===== config.mk =====
export PLATFORM = ihp-sg13g2
export DESIGN_NAME = pe_ifmap_buffer
export DESIGN_NICKNAME = d
export VERILOG_FILES = /design/src/rtl/pe_ifmap_buffer.sv
export SDC_FILE = /design/constraint.sdc
export NUM_CORES = 1
export LEC_CHECK = 0
export ABC_AREA = 1
export ABC_CLOCK_PERIOD_IN_PS = 1300
export BUFFER_PORTS_ARGS = -buffer_cell sg13g2_buf_2
export CORE_MARGIN = 35
export CORE_UTILIZATION = 50
export CTS_CLUSTER_SIZE = 4
export DETAILED_ROUTE_END_ITERATION = 8
export HOLD_SLACK_MARGIN = 0.02
export PLACE_DENSITY = 0.71
export SKIP_CTS_REPAIR_TIMING = 1
export SKIP_LAST_GASP = 1
export SLEW_MARGIN = 20
export SYNTH_ARGS = -nofsm -noshare
export SYNTH_HDL_FRONTEND = slang
export SYNTH_SLANG_ARGS = --single-unit

===== constraint.sdc =====
create_clock -name clk -period 1.3 [get_ports clk]
set_input_delay 0.13 -clock clk [delete_from_list [all_inputs] [get_ports clk]]
set_output_delay 0.13 -clock clk [all_outputs]
set_load 0.005 [all_outputs]

===== src/rtl/pe_ifmap_buffer.sv =====
// pe_ifmap_buffer: circular input-feature-map buffer feeding a PE.
// Entries are pushed at the write pointer. A window of FILT_SIZE elements,
// starting at the base pointer, is streamed out on a valid/ready port.
// When a window retires, the base pointer advances by STRIDE entries.
// Optional feature: define IFBUF_ZPAD_EN to add the zpad input. With zpad
// set, a window emits FILT_SIZE zeros and leaves the base pointer and count
// unchanged.
module pe_ifmap_buffer #(
  parameter int DATA_WIDTH = 16,
  parameter int DEPTH      = 16,
  parameter int ADDR_WIDTH = 4,
  parameter int FILT_SIZE  = 4,
  parameter int STRIDE     = 1
) (
  input  logic                  clk,
  input  logic                  rst,
  input  logic                  in_valid,
  output logic                  in_ready,
  input  logic [DATA_WIDTH-1:0] din,
  input  logic                  start,
`ifdef IFBUF_ZPAD_EN
  input  logic                  zpad,
`endif
  output logic                  out_valid,
  input  logic                  out_ready,
  output logic [DATA_WIDTH-1:0] dout,
  output logic                  out_last,
  output logic                  done
);

  localparam int CW = ADDR_WIDTH + 1;
  localparam logic [CW-1:0]         DEPTH_CNT = CW'(DEPTH);
  localparam logic [CW-1:0]         FILT_CNT  = CW'(FILT_SIZE);
  localparam logic [CW-1:0]         STR_CNT   = CW'(STRIDE);
  localparam logic [ADDR_WIDTH-1:0] STR_PTR   = ADDR_WIDTH'(STRIDE);
  localparam logic [ADDR_WIDTH-1:0] LAST_IDX  = ADDR_WIDTH'(FILT_SIZE - 1);
  localparam logic [ADDR_WIDTH-1:0] ONE_PTR   = ADDR_WIDTH'(1);

  typedef enum logic [1:0] {S_IDLE, S_WAIT, S_READ, S_DRAIN} state_t;

  logic [DATA_WIDTH-1:0] mem [DEPTH];

  state_t                state_q, state_d;
  logic [ADDR_WIDTH-1:0] wp_q, wp_d;
  logic [ADDR_WIDTH-1:0] bp_q, bp_d;
  logic [ADDR_WIDTH-1:0] idx_q, idx_d;
  logic [CW-1:0]         count_q, count_d;
  logic [DATA_WIDTH-1:0] dout_q;
  logic                  out_valid_q, out_valid_d;
  logic                  out_last_q, out_last_d;
  logic                  done_q, done_d;
  logic                  zpad_q, zpad_d;
  logic                  zpad_req;
  logic                  push;
  logic                  retire;
  logic                  load_en;
  logic [ADDR_WIDTH-1:0] rd_addr;

`ifdef IFBUF_ZPAD_EN
  assign zpad_req = zpad;

  // Remember whether the current window is a zero-padding window.
  always_ff @(posedge clk) begin
    if (rst) zpad_q <= 1'b0;
    else     zpad_q <= zpad_d;
  end
`else
  assign zpad_req = 1'b0;
  assign zpad_q   = 1'b0;
`endif

  // Count bounds pushes so a write never lands on an unread window entry.
  assign in_ready = (count_q < DEPTH_CNT) && !rst;
  assign push     = in_valid && in_ready;
  assign rd_addr  = bp_q + idx_q;  // wraps naturally: DEPTH is a power of two
  assign wp_d     = push ? wp_q + ONE_PTR : wp_q;
  assign count_d  = count_q + CW'(push) - (retire ? STR_CNT : '0);

  // Window sequencing: next state, read index and output handshake flags.
  always_comb begin
    state_d     = state_q;
    idx_d       = idx_q;
    bp_d        = bp_q;
    out_valid_d = out_valid_q;
    out_last_d  = out_last_q;
    done_d      = 1'b0;
    zpad_d      = zpad_q;
    load_en     = 1'b0;
    retire      = 1'b0;
    case (state_q)
      S_IDLE: begin
        if (start) begin
          idx_d  = '0;
          zpad_d = zpad_req;
          if (zpad_req || count_q >= FILT_CNT) state_d = S_READ;
          else                                 state_d = S_WAIT;
        end
      end
      S_WAIT: begin
        if (count_q >= FILT_CNT) begin
          idx_d   = '0;
          state_d = S_READ;
        end
      end
      S_READ: begin
        if (!out_valid_q || out_ready) begin
          load_en     = 1'b1;
          out_valid_d = 1'b1;
          out_last_d  = (idx_q == LAST_IDX);
          idx_d       = idx_q + ONE_PTR;
          if (idx_q == LAST_IDX) state_d = S_DRAIN;
        end
      end
      S_DRAIN: begin
        if (out_ready) begin
          out_valid_d = 1'b0;
          out_last_d  = 1'b0;
          done_d      = 1'b1;
          state_d     = S_IDLE;
          if (!zpad_q) begin
            retire = 1'b1;
            bp_d   = bp_q + STR_PTR;
          end
        end
      end
      default: state_d = S_IDLE;
    endcase
  end

  // Control and pointer registers.
  always_ff @(posedge clk) begin
    if (rst) begin
      state_q     <= S_IDLE;
      wp_q        <= '0;
      bp_q        <= '0;
      idx_q       <= '0;
      count_q     <= '0;
      out_valid_q <= 1'b0;
      out_last_q  <= 1'b0;
      done_q      <= 1'b0;
    end else begin
      state_q     <= state_d;
      wp_q        <= wp_d;
      bp_q        <= bp_d;
      idx_q       <= idx_d;
      count_q     <= count_d;
      out_valid_q <= out_valid_d;
      out_last_q  <= out_last_d;
      done_q      <= done_d;
    end
  end

  // Storage array write port. It has no reset so it maps onto block RAM.
  always_ff @(posedge clk) begin
    if (push) mem[wp_q] <= din;
  end

  // Registered read port that feeds dout.
  always_ff @(posedge clk) begin
    if (rst)          dout_q <= '0;
    else if (load_en) dout_q <= zpad_q ? '0 : mem[rd_addr];
  end

  assign out_valid = out_valid_q;
  assign out_last  = out_last_q;
  assign dout      = dout_q;
  assign done      = done_q;

endmodule


===== ihp-sg13g2_excerpts/config.mk =====
# Excerpt of ihp-sg13g2/config.mk
# The design's config.mk overrides what is set with ?=.
export DONT_USE_CELLS += \
sg13g2_lgcp_1 \
sg13g2_sighold \
sg13g2_slgcp_1 \
sg13g2_dfrbp_2
export MIN_ROUTING_LAYER    ?= Metal2
export MAX_ROUTING_LAYER    ?= Metal5

===== ihp-sg13g2_excerpts/tech.lef =====
# Excerpt of ihp-sg13g2/lef/sg13g2_tech.lef
LAYER Metal2
  TYPE ROUTING ;
  DIRECTION VERTICAL ;
  PITCH 0.48 ;
  WIDTH 0.20 ;
END Metal2
LAYER Metal3
  TYPE ROUTING ;
  DIRECTION HORIZONTAL ;
  PITCH 0.42 ;
  WIDTH 0.20 ;
END Metal3
LAYER Metal4
  TYPE ROUTING ;
  DIRECTION VERTICAL ;
  PITCH 0.48 ;
  WIDTH 0.20 ;
END Metal4
LAYER Metal5
  TYPE ROUTING ;
  DIRECTION HORIZONTAL ;
  PITCH 0.42 ;
  WIDTH 0.20 ;
END Metal5
# Excerpt of ihp-sg13g2/lef/sg13g2_stdcell.lef
SITE CoreSite
  CLASS CORE ;
  SIZE 0.48 BY 3.78 ;
END CoreSite

===== ihp-sg13g2_excerpts/setRC.tcl =====
# Excerpt of ihp-sg13g2/setRC.tcl
# Resistance in kohm and capacitance in pF, per um of wire. Final timing uses extracted values instead.
set_layer_rc -layer Metal2 -resistance 2.53519E-03 -capacitance 1.69121E-04
set_layer_rc -layer Metal3 -resistance 1.54329E-03 -capacitance 1.82832E-04
set_layer_rc -layer Metal4 -resistance 6.31424E-04 -capacitance 1.66454E-04
set_layer_rc -layer Metal5 -resistance 6.84051E-04 -capacitance 8.57431E-05
set_wire_rc -signal -resistance 2.07259E-03 -capacitance 1.73072E-04
set_wire_rc -clock -resistance 2.48603E-03 -capacitance 1.44812E-04

===== ihp-sg13g2_excerpts/cells.lib =====
/* Excerpt of the cell library that the flow read, with its values unchanged. Cells: for some kinds
   of gate, the type with the most instances after synthesis of the first run. It also covers part
   of the worst setup path after synthesis of the first run. Some of that path's arcs have their
   delay table, with only the index points near the path's slews and loads. The other tables are
   samples, cut to their first index points. Everything else is left out. */
/* ihp-sg13g2/lib/sg13g2_stdcell_typ_1p20V_25C.lib */
library (sg13g2_stdcell_typ_1p20V_25C) {
  delay_model : table_lookup;
  capacitive_load_unit (1,pf);
  leakage_power_unit : "1pW";
  time_unit : "1ns";
  voltage_unit : "1V";
  nom_temperature : 25;
  nom_voltage : 1.2;
  operating_conditions (sg13g2_stdcell_typ_1p20V_25C) {
    process : 1;
    temperature : 25;
    voltage : 1.2;
  }
  lu_table_template (TIMING_DELAY_7x7ds1) {
    variable_1 : input_net_transition;
    variable_2 : total_output_net_capacitance;
  }
  power_lut_template (passive_POWER_7x1ds1) {
    variable_1 : input_transition_time;
  }
  cell (sg13g2_a21oi_1) {
    area : 9.072;
    pin (Y) {
      direction : "output";
      function : "!((A1*A2)+B1)";
      max_capacitance : 0.3;
      timing () {
        related_pin : "A1";
        timing_sense : negative_unate;
        timing_type : combinational;
        cell_rise (TIMING_DELAY_7x7ds1) {
          index_1 ("0.0186, 0.0966, 0.174");
          index_2 ("0.001, 0.0234, 0.039");
          values ( \
            "0.0469102, 0.178703, 0.268736", \
            "0.0726478, 0.211162, 0.301619", \
            "0.0867366, 0.238452, 0.33006" \
          );
        }
      }
    }
    pin (A1) {
      direction : "input";
      capacitance : 0.00301392;
      rise_capacitance : 0.00298592;
      fall_capacitance : 0.00304192;
    }
    pin (A2) {
      direction : "input";
      capacitance : 0.00304949;
      rise_capacitance : 0.00309582;
      fall_capacitance : 0.00300316;
    }
    pin (B1) {
      direction : "input";
      capacitance : 0.00287829;
      rise_capacitance : 0.0029488;
      fall_capacitance : 0.00280779;
    }
  }
  cell (sg13g2_buf_4) {
    area : 14.5152;
    cell_leakage_power : 337.354;
    pin (X) {
      direction : "output";
      function : "A";
      max_capacitance : 1.2;
      timing () {
        related_pin : "A";
        timing_sense : positive_unate;
        timing_type : combinational;
        cell_fall (TIMING_DELAY_7x7ds1) {
          index_1 ("0.0186, 0.0966, 0.174");
          index_2 ("0.001, 0.0936");
          values ( \
            "0.0624446, 0.126646", \
            "0.0998451, 0.165055", \
            "0.124525, 0.191821" \
          );
        }
      }
    }
    pin (A) {
      direction : "input";
      capacitance : 0.00370215;
      rise_capacitance : 0.0038592;
      fall_capacitance : 0.00354511;
    }
  }
  cell (sg13g2_dfrbpq_1) {
    area : 48.9888;
    cell_leakage_power : 510.516;
    pin (Q) {
      direction : "output";
      function : "IQ";
      max_capacitance : 0.3;
    }
    pin (CLK) {
      direction : "input";
      capacitance : 0.00276968;
      rise_capacitance : 0.00296935;
      fall_capacitance : 0.00253673;
      internal_power () {
        rise_power (passive_POWER_7x1ds1) {
          index_1 ("0.0186, 0.0966, 0.174");
          values ( \
            "0.0110468, 0.0106605, 0.0106869" \
          );
        }
      }
    }
    pin (D) {
      direction : "input";
      capacitance : 0.00141962;
      rise_capacitance : 0.00140953;
      fall_capacitance : 0.00142972;
    }
    pin (RESET_B) {
      direction : "input";
      capacitance : 0.00508666;
      rise_capacitance : 0.00509659;
      fall_capacitance : 0.00507838;
    }
    ff (IQ,IQN) {
      clear : "RESET_B'";
      clocked_on : "CLK";
      next_state : "D";
    }
  }
  cell (sg13g2_nand2_1) {
    area : 7.2576;
    cell_leakage_power : 81.2456;
    pin (Y) {
      direction : "output";
      function : "!(A*B)";
      max_capacitance : 0.3;
    }
    pin (A) {
      direction : "input";
      capacitance : 0.00288593;
      rise_capacitance : 0.00292764;
      fall_capacitance : 0.00284422;
    }
    pin (B) {
      direction : "input";
      capacitance : 0.00297812;
      rise_capacitance : 0.00309603;
      fall_capacitance : 0.0028602;
    }
  }
  cell (sg13g2_nand2_2) {
    area : 10.8864;
    pin (Y) {
      direction : "output";
      function : "!(A*B)";
      max_capacitance : 0.6;
      timing () {
        related_pin : "A";
        timing_sense : negative_unate;
        timing_type : combinational;
        cell_fall (TIMING_DELAY_7x7ds1) {
          index_1 ("0.0186, 0.0966, 0.174");
          index_2 ("0.001, 0.0468, 0.078");
          values ( \
            "0.027759, 0.128487, 0.194985", \
            "0.0486642, 0.169885, 0.237191", \
            "0.0604594, 0.205843, 0.277278" \
          );
        }
      }
    }
    pin (A) {
      direction : "input";
      capacitance : 0.00559162;
      rise_capacitance : 0.00568422;
      fall_capacitance : 0.00549903;
    }
    pin (B) {
      direction : "input";
      capacitance : 0.00571313;
      rise_capacitance : 0.00595231;
      fall_capacitance : 0.00547395;
    }
  }
  cell (sg13g2_o21ai_1) {
    area : 9.072;
    cell_leakage_power : 126.64;
    pin (Y) {
      direction : "output";
      function : "!((A1+A2)*B1)";
      max_capacitance : 0.3;
      timing () {
        related_pin : "A1";
        timing_sense : negative_unate;
        timing_type : combinational;
        cell_rise (TIMING_DELAY_7x7ds1) {
          index_1 ("0.0186, 0.0966");
          index_2 ("0.001, 0.0234, 0.039");
          values ( \
            "0.0668415, 0.223627, 0.330984", \
            "0.0953483, 0.256032, 0.363672" \
          );
        }
      }
    }
    pin (A1) {
      direction : "input";
      capacitance : 0.00337155;
      rise_capacitance : 0.00346418;
      fall_capacitance : 0.00327892;
    }
    pin (A2) {
      direction : "input";
      capacitance : 0.0033406;
      rise_capacitance : 0.00352754;
      fall_capacitance : 0.00315366;
    }
    pin (B1) {
      direction : "input";
      capacitance : 0.00320963;
      rise_capacitance : 0.00329962;
      fall_capacitance : 0.00311964;
    }
  }
  cell (sg13g2_xnor2_1) {
    area : 14.5152;
    pin (Y) {
      direction : "output";
      function : "!(A^B)";
      max_capacitance : 0.3;
      timing () {
        related_pin : "B";
        timing_sense : non_unate;
        timing_type : combinational;
        cell_fall (TIMING_DELAY_7x7ds1) {
          index_1 ("0.0966, 0.174");
          index_2 ("0.001, 0.0234");
          values ( \
            "0.0675306, 0.173567", \
            "0.0833229, 0.204682" \
          );
        }
      }
    }
    pin (A) {
      direction : "input";
      capacitance : 0.00562179;
      rise_capacitance : 0.00565498;
      fall_capacitance : 0.0055886;
    }
    pin (B) {
      direction : "input";
      capacitance : 0.00508831;
      rise_capacitance : 0.00510961;
      fall_capacitance : 0.00506701;
    }
  }
}

Yosys cells after proc, flatten, opt, wreduce, memory -nomap -nowiden
Memories as Yosys holds them, arrays and structs flattened. A register that Yosys moved wholly into a read port is not among the register bits.
Index checks and enable logic that the tools add are counted.
{"block": "word_totals", "reg_bits": 22, "mem_bits_rw": 256, "elab_cells": 61, "mem_count": 1}
{"block": "classes", "n_addsub": 6, "n_lt_le_gt_ge": 2, "eq_ne": 9, "n_mux": 23, "n_reduce_logical": 12}
{"name": "mem", "words": 16, "width": 16, "read_ports": 1, "rd_clocked_by_memory_dff": 1, "wr": 1, "line": "41", "source": "logic [DATA_WIDTH-1:0] mem [DEPTH];"}
{"cell": "adder 4 x 1 -> 4 bit, second input constant", "n": 3}
{"cell": "two-way mux 2 bit", "n": 6}
{"cell": "two-way mux 4 bit", "n": 3}
{"cell": "case mux 4 bit (3 select lines)", "n": 1}
{"cell": "two-way mux 1 bit", "n": 10}
{"cell": "inequality test 2 bit, second input constant", "n": 5}
{"cell": "case mux 2 bit (4 select lines)", "n": 1}
{"cell": "adder 5 x 1 -> 5 bit", "n": 1}
{"cell": ">= comparator 5 x 3 -> 1 bit, second input constant", "n": 1}
{"cell": "less-than comparator 5 bit, second input constant", "n": 1}
{"cell": "AND reduction 5 bit", "n": 1}
{"cell": "subtractor 5 x 1 -> 5 bit", "n": 1}
{"cell": "adder 4 bit", "n": 1}
{"cell": "equality test 2 bit, second input constant", "n": 2}
{"cell": "equality test 4 x 2 -> 1 bit, second input constant", "n": 1}
{"cell": "case mux 1 bit (2 select lines)", "n": 2}
{"cell": "AND reduction 4 bit", "n": 1}
{"cell": "AND reduction 3 bit", "n": 1}
{"cell": "nonzero test 3 bit", "n": 1}
{"cell": "equality test 2 x 1 -> 1 bit, second input constant", "n": 1}
{"cell": "logical AND 1 bit", "n": 2}
{"cell": "zero test 1 bit", "n": 2}
{"cell": "zero test 2 bit", "n": 1}
{"cell": "AND reduction 2 bit", "n": 1}
{"cell": "2 further kinds", "n": 2}

Depth between registers and ports, before layout
Gate-level depths: netlist of the first run.
{"block": "logic_depth", "ltp_word": 5, "mapped_depth": 14, "mapped_depth_nobuf": 11}

Worst setup path after synthesis of the first run
No wires, ideal clock.
{"block": "synth_timing", "kind": "reg-to-reg", "startpoint": "reg idx_q[0]", "endpoint": "reg dout_q[3], in the netlist dout[3], read port of mem", "setup_ns": 0.126, "arrival_ns": 1.102, "slack_ns": 0.072, "path_stages_with_launch": 13, "path_buffers": 4, "period_less_slack_ns": 1.228, "path_cell_list": "dfrbpq_1 > buf_8 > nand2_2 > buf_4 > o21ai_1 > xnor2_1 > buf_8 > inv_2 > buf_8 > nand2_1 > nand3_1 > nand3_1 > a21oi_1"}
{"block": "synth_between", "elab_chain_len": 1}
{"element": "start, declared", "line": "46", "source": "logic [ADDR_WIDTH-1:0] idx_q, idx_d;"}
{"element": "start signal, assigned", "line": "145", "source": "idx_q <= idx_d;"}
{"element": "adder 4 bit", "line": "75", "source": "assign rd_addr = bp_q + idx_q;"}
{"element": "end, declared", "line": "48", "source": "logic [DATA_WIDTH-1:0] dout_q;"}
Every way passes these cells.
A chain may end at the register's enable or synchronous reset.

Final worst setup path of the first run
{"block": "layout_timing", "startpoint": "reg idx_q[0]", "endpoint": "reg dout_q[11], in the netlist dout[11], read port of mem"}
The elaborated chain is that of the path after synthesis.

The excerpt's cells in the synthesized netlist of the first run
{"cell_type": "nand2_1", "n": 729, "total_area_um2": 5290.8}
{"cell_type": "dfrbpq_1", "n": 294, "total_area_um2": 14402.7}
{"cell_type": "o21ai_1", "n": 282, "total_area_um2": 2558.3}
{"cell_type": "buf_4", "n": 54, "total_area_um2": 783.8}
{"cell_type": "a21oi_1", "n": 27, "total_area_um2": 244.9}
{"cell_type": "nand2_2", "n": 21, "total_area_um2": 228.6}
{"cell_type": "xnor2_1", "n": 6, "total_area_um2": 87.1}
{"cell_type": "other types (20)", "n": 406, "total_area_um2": 3705.0}
{"cell_type": "all cells", "n": 1819, "total_area_um2": 27301.3}

Worst setup path after synthesis of the first run, arc by arc
No wires, ideal clock.
{"block": "synth_launch", "kind": "reg-to-reg", "launch_clk_at_ns": 0.0000}
{"cell_type": "dfrbpq_1", "arc": "CLK to Q", "edge_in_out": "rise to rise", "input_slew_ns": 0.0000, "fanout": 1, "load_pF": 0.0087, "arc_delay_ns": 0.1698}
{"cell_type": "buf_8", "arc": "A to X", "edge_in_out": "rise to rise", "input_slew_ns": 0.0467, "fanout": 6, "load_pF": 0.0238, "arc_delay_ns": 0.0785}
{"cell_type": "nand2_2", "arc": "A to Y", "edge_in_out": "rise to fall", "input_slew_ns": 0.0266, "fanout": 1, "load_pF": 0.0036, "arc_delay_ns": 0.0356}
{"cell_type": "buf_4", "arc": "A to X", "edge_in_out": "fall to fall", "input_slew_ns": 0.0297, "fanout": 7, "load_pF": 0.0182, "arc_delay_ns": 0.0798}
{"cell_type": "o21ai_1", "arc": "A1 to Y", "edge_in_out": "fall to rise", "input_slew_ns": 0.0293, "fanout": 2, "load_pF": 0.0108, "arc_delay_ns": 0.1395}
{"cell_type": "xnor2_1", "arc": "B to Y", "edge_in_out": "rise to fall", "input_slew_ns": 0.1428, "fanout": 1, "load_pF": 0.0084, "arc_delay_ns": 0.1151}
{"cell_type": "buf_8", "arc": "A to X", "edge_in_out": "fall to fall", "input_slew_ns": 0.0774, "fanout": 6, "load_pF": 0.0317, "arc_delay_ns": 0.1020}
{"cell_type": "inv_2", "arc": "A to Y", "edge_in_out": "fall to rise", "input_slew_ns": 0.0292, "fanout": 5, "load_pF": 0.0323, "arc_delay_ns": 0.0679}
{"cell_type": "buf_8", "arc": "A to X", "edge_in_out": "rise to rise", "input_slew_ns": 0.0730, "fanout": 10, "load_pF": 0.0310, "arc_delay_ns": 0.0941}
{"cell_type": "nand2_1", "arc": "B to Y", "edge_in_out": "rise to fall", "input_slew_ns": 0.0312, "fanout": 1, "load_pF": 0.0028, "arc_delay_ns": 0.0469}
{"cell_type": "nand3_1", "arc": "A to Y", "edge_in_out": "fall to rise", "input_slew_ns": 0.0310, "fanout": 1, "load_pF": 0.0031, "arc_delay_ns": 0.0357}
{"cell_type": "nand3_1", "arc": "B to Y", "edge_in_out": "rise to fall", "input_slew_ns": 0.0437, "fanout": 1, "load_pF": 0.0030, "arc_delay_ns": 0.0743}
{"cell_type": "a21oi_1", "arc": "A1 to Y", "edge_in_out": "fall to rise", "input_slew_ns": 0.0585, "fanout": 1, "load_pF": 0.0014, "arc_delay_ns": 0.0626}
{"block": "synth_path_end", "arrival_ns": 1.1017, "required_time_ns": 1.1739, "slack_ns": 0.0722}

==> flow_metrics.py, run 1 <==
metrics = {
    "drt": {
        "drtAntennaViolNets": 0,
        "drc_errors": 0,
        "viasPerCell": 5.759,
        "drt_iter0_drc": 826,
        "via_count": 14050,
        "drt_wl_total_um": 60870,
        "wl_per_cell_um": 24.95,
        "dr.pass1.iters": 5,
    },
    "yosys": {
        "synth_top_cell_by_area": "dfrbpq_1",
        "netlist_area_um2": 27300,
        "synth_seq_cells": 294,
        "synthCells": 1819,
        "ys_seq_area_share_pct": 52.75,
        "synth_cell_types": 27,
        "avgSynthCellArea_um2": 15.01,
        "synthFlopType": "dfrbpq_1",
        "synth_common_cells": "nand2_1 (729), dfrbpq_1 (294), o21ai_1 (282)",
        "synth_top_area_share_pct": 52.75,
        "synth_area_leaders": "dfrbpq_1 (53%), nand2_1 (19%), o21ai_1 (9.4%)",
        "yosys_warnings": 1,
        "synth_most_common_cell": "nand2_1",
    },
    "global_route": {
        "antenna_found_initial": 0,
        "overflow": 0,
        "grt_pass1_vias": 13690,
        "grt_max_degree": 17,
        "globalRouteTotalUtil_pct": 8.197,
        "grt_pass1_wl_um": 91660,
    },
    "die": {
        "core_area_um2": 53790,
        "io_pins": 41,
        "fp-row-count": 61,
        "initial_utilization_pct": 50.76,
        "tap_cells": 0,
        "die_y_um": 303.7,
        "fp.dieW_um": 303.7,
        "fp.dieArea_um2": 92220,
    },
    "worst_setup_path": {
        "worstRegToRegCells": 12,
        "worstReg2RegStart": "idx_q[0]",
        "r2r-end": "dout[11]",
        "critPathRequiredTime_ns": 1.55,
        "arrival_ns": 1.81,
        "path_cells": "xnor2_1, buf_4, buf_1, buf_1, nand2_1, nand2_1, nand2_1, nand2_1, nand2_1, nand3_1, nand3_1, a21oi_1",
        "path_common_cell": "nand2_1",
        "max_stage_delay_ns": 0.21,
        "crit_fanout": 7,
        "cp-end-kind": "register",
        "critical_path.slowest_cell": "dfrbpq_2",
        "reg2reg_slack_ns": -0.27,
        "start_kind": "register",
        "critPathKind": "register to register",
    },
    "timing": {
        "fmaxAchievable_ghz": 0.6388,
        "hold_viol": 0,
        "setup_viol": 16,
        "fin_ws_ns": -0.2655,
        "min_period_ns": 1.566,
        "maxSlewViolCount": 0,
        "max_slew_margin_pct": 88.57,
        "fin_skew_ns": 0.005246,
        "worst_slew_pin_slew_ns": 0.2865,
        "drv_fanout": 1,
        "grt_setup_unrepaired": "yes",
        "finalCritPeriodShare_pct": 120.4,
    },
    "clocking": {
        "path_clk_slew_ns": 0.02,
        "cts_tree": "done",
        "cts.path.max_buffers": 3,
        "htree_levels": 4,
        "cts_inserted_buffers": 91,
        "cts.sinks": 294,
        "clockRootBuffer": "buf_8",
        "clock_latency_ns": 0.39,
    },
    "layout": {
        "post-route-util_pct": 69.23,
        "antennaDiodeCount": 0,
        "drive_gt1_share_pct": 16.02,
        "area_delta_synth_final_pct": 36.40,
        "fin_nets": 2456,
        "fillers": 2472,
        "fin_cells": 2440,
    },
    "power": {
        "p_int_uw": 25740,
        "power_density_nw_per_um2": 859.0,
        "total_power_uw": 31990,
        "p_sw_share_pct": 19.52,
        "ir_worst_vdd_v": 0.02335,
        "power_frac_seq_pct": 41.8,
        "comb_power_share_pct": 12.7,
        "clkPwrFrac_pct": 45.5,
        "p_leak_uw": 1.344,
        "power.switching_uw": 6246,
    },
    "placement": {
        "placed_cells": 2292,
        "gp_congestion": 0.4699,
        "portBuffers": 40,
        "hpwl_um": 43330,
    },
    "worst_hold_path": {
        "min_path_cells": 3,
        "worstHoldEndpoint": "mem[6][6]",
        "hp-start": "din[6]",
        "hold_path_class": "input port to register",
    },
    "outcome": {
        "failed_checks": "fanout limit, setup timing",
        "status": "complete, but fails checks",
    },
    "flow_run": {
        "cap_violations": 0,
    },
}
## cell type report
type / instances / area [um^2] / area share (%)
Sequential cell: 294 / 14410 / 38.70
Multi-Input combinational cell: 1332 / 11040 / 29.65
Tie cell: 294 / 2134 / 5.730
Timing Repair Buffer: 371 / 4966 / 13.34
Clock inverter: 1 / 7.258 / 0.01949
Inverter: 51 / 301.2 / 0.8088
Clock buffer: 97 / 4378 / 11.76
## routing by layer
layer   global-route usage (%)  part of all wire [%]  vias up  wire length (um)
Metal5                       0                 0.090        -                55
Metal4                  0.2128                   5.3        8              3251
Metal3                   12.73                    41      477             25100
Metal2                   20.64                    53     6471             32470
Metal1                       -                     -     7097                 -
## critical path: cells and delay by family, from the launching register on
| kind | cells | cell delay (ns) |
|---|---|---|
| simple gates | 7 | 0.44 |
| buf+inv | 3 | 0.45 |
| compound gates | 1 | 0.13 |
| flops | 1 | 0.21 |
| xor+xnor | 1 | 0.19 |
## cells by family after synthesis
family	count (synthesis)	share of synthesized area [%]
simple gates	1011	29.12
compound gates	312	10.43
flops	294	52.75
buf+inv	192	7.197
xor+xnor	9	0.4785
other cells	1	0.02658
## sequential cells by signal, indices dropped and copies added, names as in the netlist
register / count
out_valid: 1
count_q: 5
state_q: 2
out_last: 1
done: 1
wp_q: 4
idx_q: 4
mem: 256
bp_q: 4
dout: 16
## worst max-delay path by stage
| stage | depth (start not counted) | endpoint | slack (ns) | from |
|---|---|---|---|---|
| after floorplan | 12 | dout[3] | 0.07 | idx_q[0] |
| after global placement | 10 | dout[12] | -0.26 | idx_q[2] |
| after detailed placement | 13 | dout[12] | -0.29 | bp_q[0] |
| after CTS | 13 | dout[12] | -0.33 | idx_q[0] |
| after global routing | 12 | dout[11] | -0.41 | idx_q[0] |
| final | 12 | dout[11] | -0.27 | idx_q[0] |
## layout by cell type, fill, tap and decap left out
cell           synthesis  final
o21ai_1              282    282
nor3_1                12     11
nand2_2               21     47
buf_16                 0    107
dfrbpq_2               0      5
tiehi                  1    294
buf_4                 54     52
inv_4                  1      2
nor2_2                 1      3
buf_8                 12     76
nor2b_1                2      2
nor3_2                 5      6
a21oi_1               27     26
a21oi_2                1      2
a221oi_1               2      2
buf_2                 38     89
inv_2                  1      1
buf_1                 37    134
dlygate4sd3_1          0     10
nand2_1              729    703
inv_8                  0      1
inv_1                 49     48
nand3_1              166    166
xor2_1                 3      3
and2_1                 1      1
nand3b_1              16     16
nand2b_1              33     33
xnor2_1                6      6
nand4_1                3      3
nor2_1                22     20
dfrbpq_1             294    289
## power groups by stage
stage | sequential, uW | clock, uW | combinational, uW
3_5_place_dp | 13400 | 0 | 3730
4_1_cts | 13400 | 14600 | 3800
6_report | 13400 | 14600 | 4050
5_1_grt | 13400 | 15000 | 4410
3_3_place_gp | 13400 | 0 | 3670
2_1_floorplan | 13300 | 0 | 2110
## per-stage QoR
step                      worst slack [ns]  hold WS, ns  area [um^2]  TNS [ns]
after floorplan                    0.07216       0.2546        29430         0
final                              -0.2655      0.06042        37240    -2.812
after detailed placement           -0.2932       0.2790        31560    -2.618
after global routing               -0.4069      0.03997        37240    -4.698
after CTS                          -0.3281     -0.08629        35940    -3.289
after global placement             -0.2592       0.2751        31560    -2.333
(Power assumes the default switching activity.)
==> run 2, diff against run 1 <==
--- a/config.mk
+++ b/config.mk
@@ -5,7 +5,6 @@
 export SDC_FILE = /design/constraint.sdc
 export NUM_CORES = 1
 export LEC_CHECK = 0
-export ABC_AREA = 1
 export ABC_CLOCK_PERIOD_IN_PS = 1300
 export BUFFER_PORTS_ARGS = -buffer_cell sg13g2_buf_2
 export CORE_MARGIN = 35
@@ -13,7 +12,7 @@
 export CTS_CLUSTER_SIZE = 4
 export DETAILED_ROUTE_END_ITERATION = 8
 export HOLD_SLACK_MARGIN = 0.02
-export PLACE_DENSITY = 0.71
+export PLACE_DENSITY = 0.72
 export SKIP_CTS_REPAIR_TIMING = 1
 export SKIP_LAST_GASP = 1
 export SLEW_MARGIN = 20
==> run 2 against run 1 <==
Net effect: hold slack got worse by 0.0063 ns; clock power about the same; die area down 5.6%; combinational power decreased by 11%; sequential power up 10%; critical path type unchanged; critical path depth decreased by 3; the run still ends with fanout limit, setup timing unresolved; design area is 9.4% lower; total power grew 2.8%; sequential share of layout area up 4.0 points; first-iteration DRC count fell by 46%; via count fell by 33%.
==> flow_metrics.py, run 2 <==
metrics = {
    "outcome": {
        "status": "complete, but fails checks",
        "failed_checks": "fanout limit, setup timing",
    },
    "timing": {
        "hold_viol": 0,
        "setup_viol": 10,
        "fin_ws_ns": -0.04700,
        "fin_skew_ns": 0.01390,
        "finalCritPeriodShare_pct": 103.6,
        "min_period_ns": 1.347,
        "fin_hold_ws_ns": 0.05415,
        "drv_fanout": 1,
        "grt_setup_unrepaired": "yes",
        "worst_slew_pin_slew_ns": 0.2392,
        "maxSlewViolCount": 0,
        "fmaxAchievable_ghz": 0.7424,
        "max_slew_margin_pct": 90.46,
    },
    "global_route": {
        "grt_pass1_wl_um": 74080,
        "grt_pass1_vias": 10040,
        "globalRouteTotalUtil_pct": 7.402,
        "grt_max_degree": 17,
        "antenna_found_initial": 0,
        "overflow": 0,
    },
    "die": {
        "initial_utilization_pct": 51.40,
        "fp-row-count": 58,
        "io_pins": 41,
        "tap_cells": 0,
        "die_y_um": 295.0,
        "core_area_um2": 49250,
        "fp.dieArea_um2": 87030,
        "fp.dieW_um": 295.0,
    },
    "clocking": {
        "htree_levels": 4,
        "clockRootBuffer": "buf_8",
        "clock_latency_ns": 0.40,
        "path_clk_slew_ns": 0.02,
        "cts_inserted_buffers": 91,
        "cts.path.max_buffers": 3,
        "cts.sinks": 294,
        "cts_tree": "done",
    },
    "drt": {
        "drt_iter0_drc": 449,
        "wl_per_cell_um": 29.98,
        "drtAntennaViolNets": 0,
        "via_count": 9447,
        "viasPerCell": 5.760,
        "dr.pass1.iters": 5,
        "drc_errors": 0,
        "drt_wl_total_um": 49170,
    },
    "worst_hold_path": {
        "worstHoldEndpoint": "state_q[0]",
        "hp-start": "start",
        "hold_path_class": "input port to register",
        "min_path_cells": 5,
    },
    "yosys": {
        "synthFlopType": "dfrbpq_1",
        "yosys_warnings": 1,
        "synthCells": 1119,
        "synth_most_common_cell": "dfrbpq_1",
        "avgSynthCellArea_um2": 22.62,
        "synth_cell_types": 35,
        "netlist_area_um2": 25310,
        "synth_seq_cells": 294,
        "synth_common_cells": "dfrbpq_1 (294), mux2_1 (292), nand2_1 (88)",
        "synth_top_cell_by_area": "dfrbpq_1",
        "synth_area_leaders": "dfrbpq_1 (57%), mux2_1 (21%), nand3_1 (3.0%)",
        "ys_seq_area_share_pct": 56.90,
        "synth_top_area_share_pct": 56.90,
    },
    "layout": {
        "top_register": "mem",
        "drive_gt1_share_pct": 16.40,
        "layout_common_cells": "tiehi (294), mux2_1 (291), dfrbpq_1 (288)",
        "fin_nets": 1656,
        "largest_register_ff_count": 256,
        "post-route-util_pct": 68.54,
        "final_common_cell": "tiehi",
        "area_delta_synth_final_pct": 33.34,
        "fillers": 2054,
        "antennaDiodeCount": 0,
    },
    "worst_setup_path": {
        "critPathKind": "register to register",
        "reg2reg_slack_ns": -0.05,
        "start_kind": "register",
        "r2r-end": "dout[8]",
        "crit_fanout": 8,
        "cp-end-kind": "register",
        "worstReg2RegStart": "idx_q[0]",
        "worstRegToRegCells": 9,
        "critPathRequiredTime_ns": 1.58,
        "arrival_ns": 1.62,
    },
    "placement": {
        "portBuffers": 40,
        "hpwl_um": 36040,
        "gp_congestion": 0.4801,
    },
    "power": {
        "power_density_nw_per_um2": 973.9,
        "p_leak_uw": 1.287,
        "ir_worst_vdd_v": 0.01550,
        "total_power_uw": 32870,
    },
    "flow_run": {
        "cap_violations": 0,
    },
}
==> run 2: changes by cell type after synthesis, moves of 21 or more <==
cell      change
a22oi_1      +50
nor2_1       +30
mux2_1      +292
buf_1        +21
buf_4        -30
nand3_1      -81
o21ai_1     -259
nand2_2      -21
nand2_1     -641
nand2b_1     -30
inv_1        -41
==> run 2: layout make-up <==
type / count / area [um^2] / area share [%]
sequential: 294 / 14410 / 42.70
multi-input combinational: 698 / 9609 / 28.47
clock buffer: 97 / 4378 / 12.97
timing repair buffer: 248 / 3164 / 9.374
tie: 294 / 2134 / 6.321
inverter: 8 / 48.99 / 0.1451
clock inverter: 1 / 7.258 / 0.02150
==> run 2: kinds of logic after synthesis <==
family                 share of synthesized area, %
AND/OR/NAND/NOR                               9.447
other                                       0.02867
flip-flops                                    56.90
multiplexers                                  23.34
XOR/XNOR                                      1.319
AO/OA/AOI/OAI                                 3.663
buffers and inverters                         5.304
==> run 2: worst max-delay path by stage <==
stage / startpoint / to / slack (ns) / depth (start not counted)
after floorplan: bp_q[0] / dout[0] / 0.0001 / 9
after global placement: bp_q[0] / dout[11] / -0.06 / 8
after detailed placement: bp_q[0] / dout[11] / -0.09 / 8
after CTS: bp_q[0] / dout[4] / -0.1 / 8
after global routing: idx_q[0] / dout[0] / -0.14 / 8
final: idx_q[0] / dout[8] / -0.05 / 9
==> run 2: worst max-delay path: stages, from the launching register on <==
cell	delay, ns
dfrbpq_2	0.20
a22oi_1	0.10
o21ai_1	0.14
nand4_1	0.18
buf_1	0.11
a21o_1	0.15
buf_8	0.11
buf_1	0.06
or3_1	0.13
nand3_1	0.04
==> run 2: power breakdown <==
part | switching [uW] | internal, uW
combinational | 1640 | 1940
clock | 3740 | 10700
sequential | 576 | 14200
==> run 2: per-layer routing <==
metal | up-vias | global-route usage, % | routed length (um)
Metal1 | 4948 | - | -
Metal2 | 4315 | 18.57 | 26890
Metal3 | 182 | 11.70 | 20930
Metal4 | 2 | 0.009832 | 1330
Metal5 | - | 0 | 8
==> run 2: metrics by stage <==
step | worst slack (ns) | TNS, ns | instance area, um^2 | instances
2_1_floorplan | 0.0001258 | 0 | 27450 | 1412
3_3_place_gp | -0.06394 | -0.3631 | 28750 | 1505
3_5_place_dp | -0.09440 | -1.023 | 28750 | 1505
4_1_cts | -0.09959 | -1.001 | 33130 | 1603
5_1_grt | -0.1406 | -2.569 | 33760 | 1640
6_report | -0.04700 | -0.1885 | 33760 | 1640
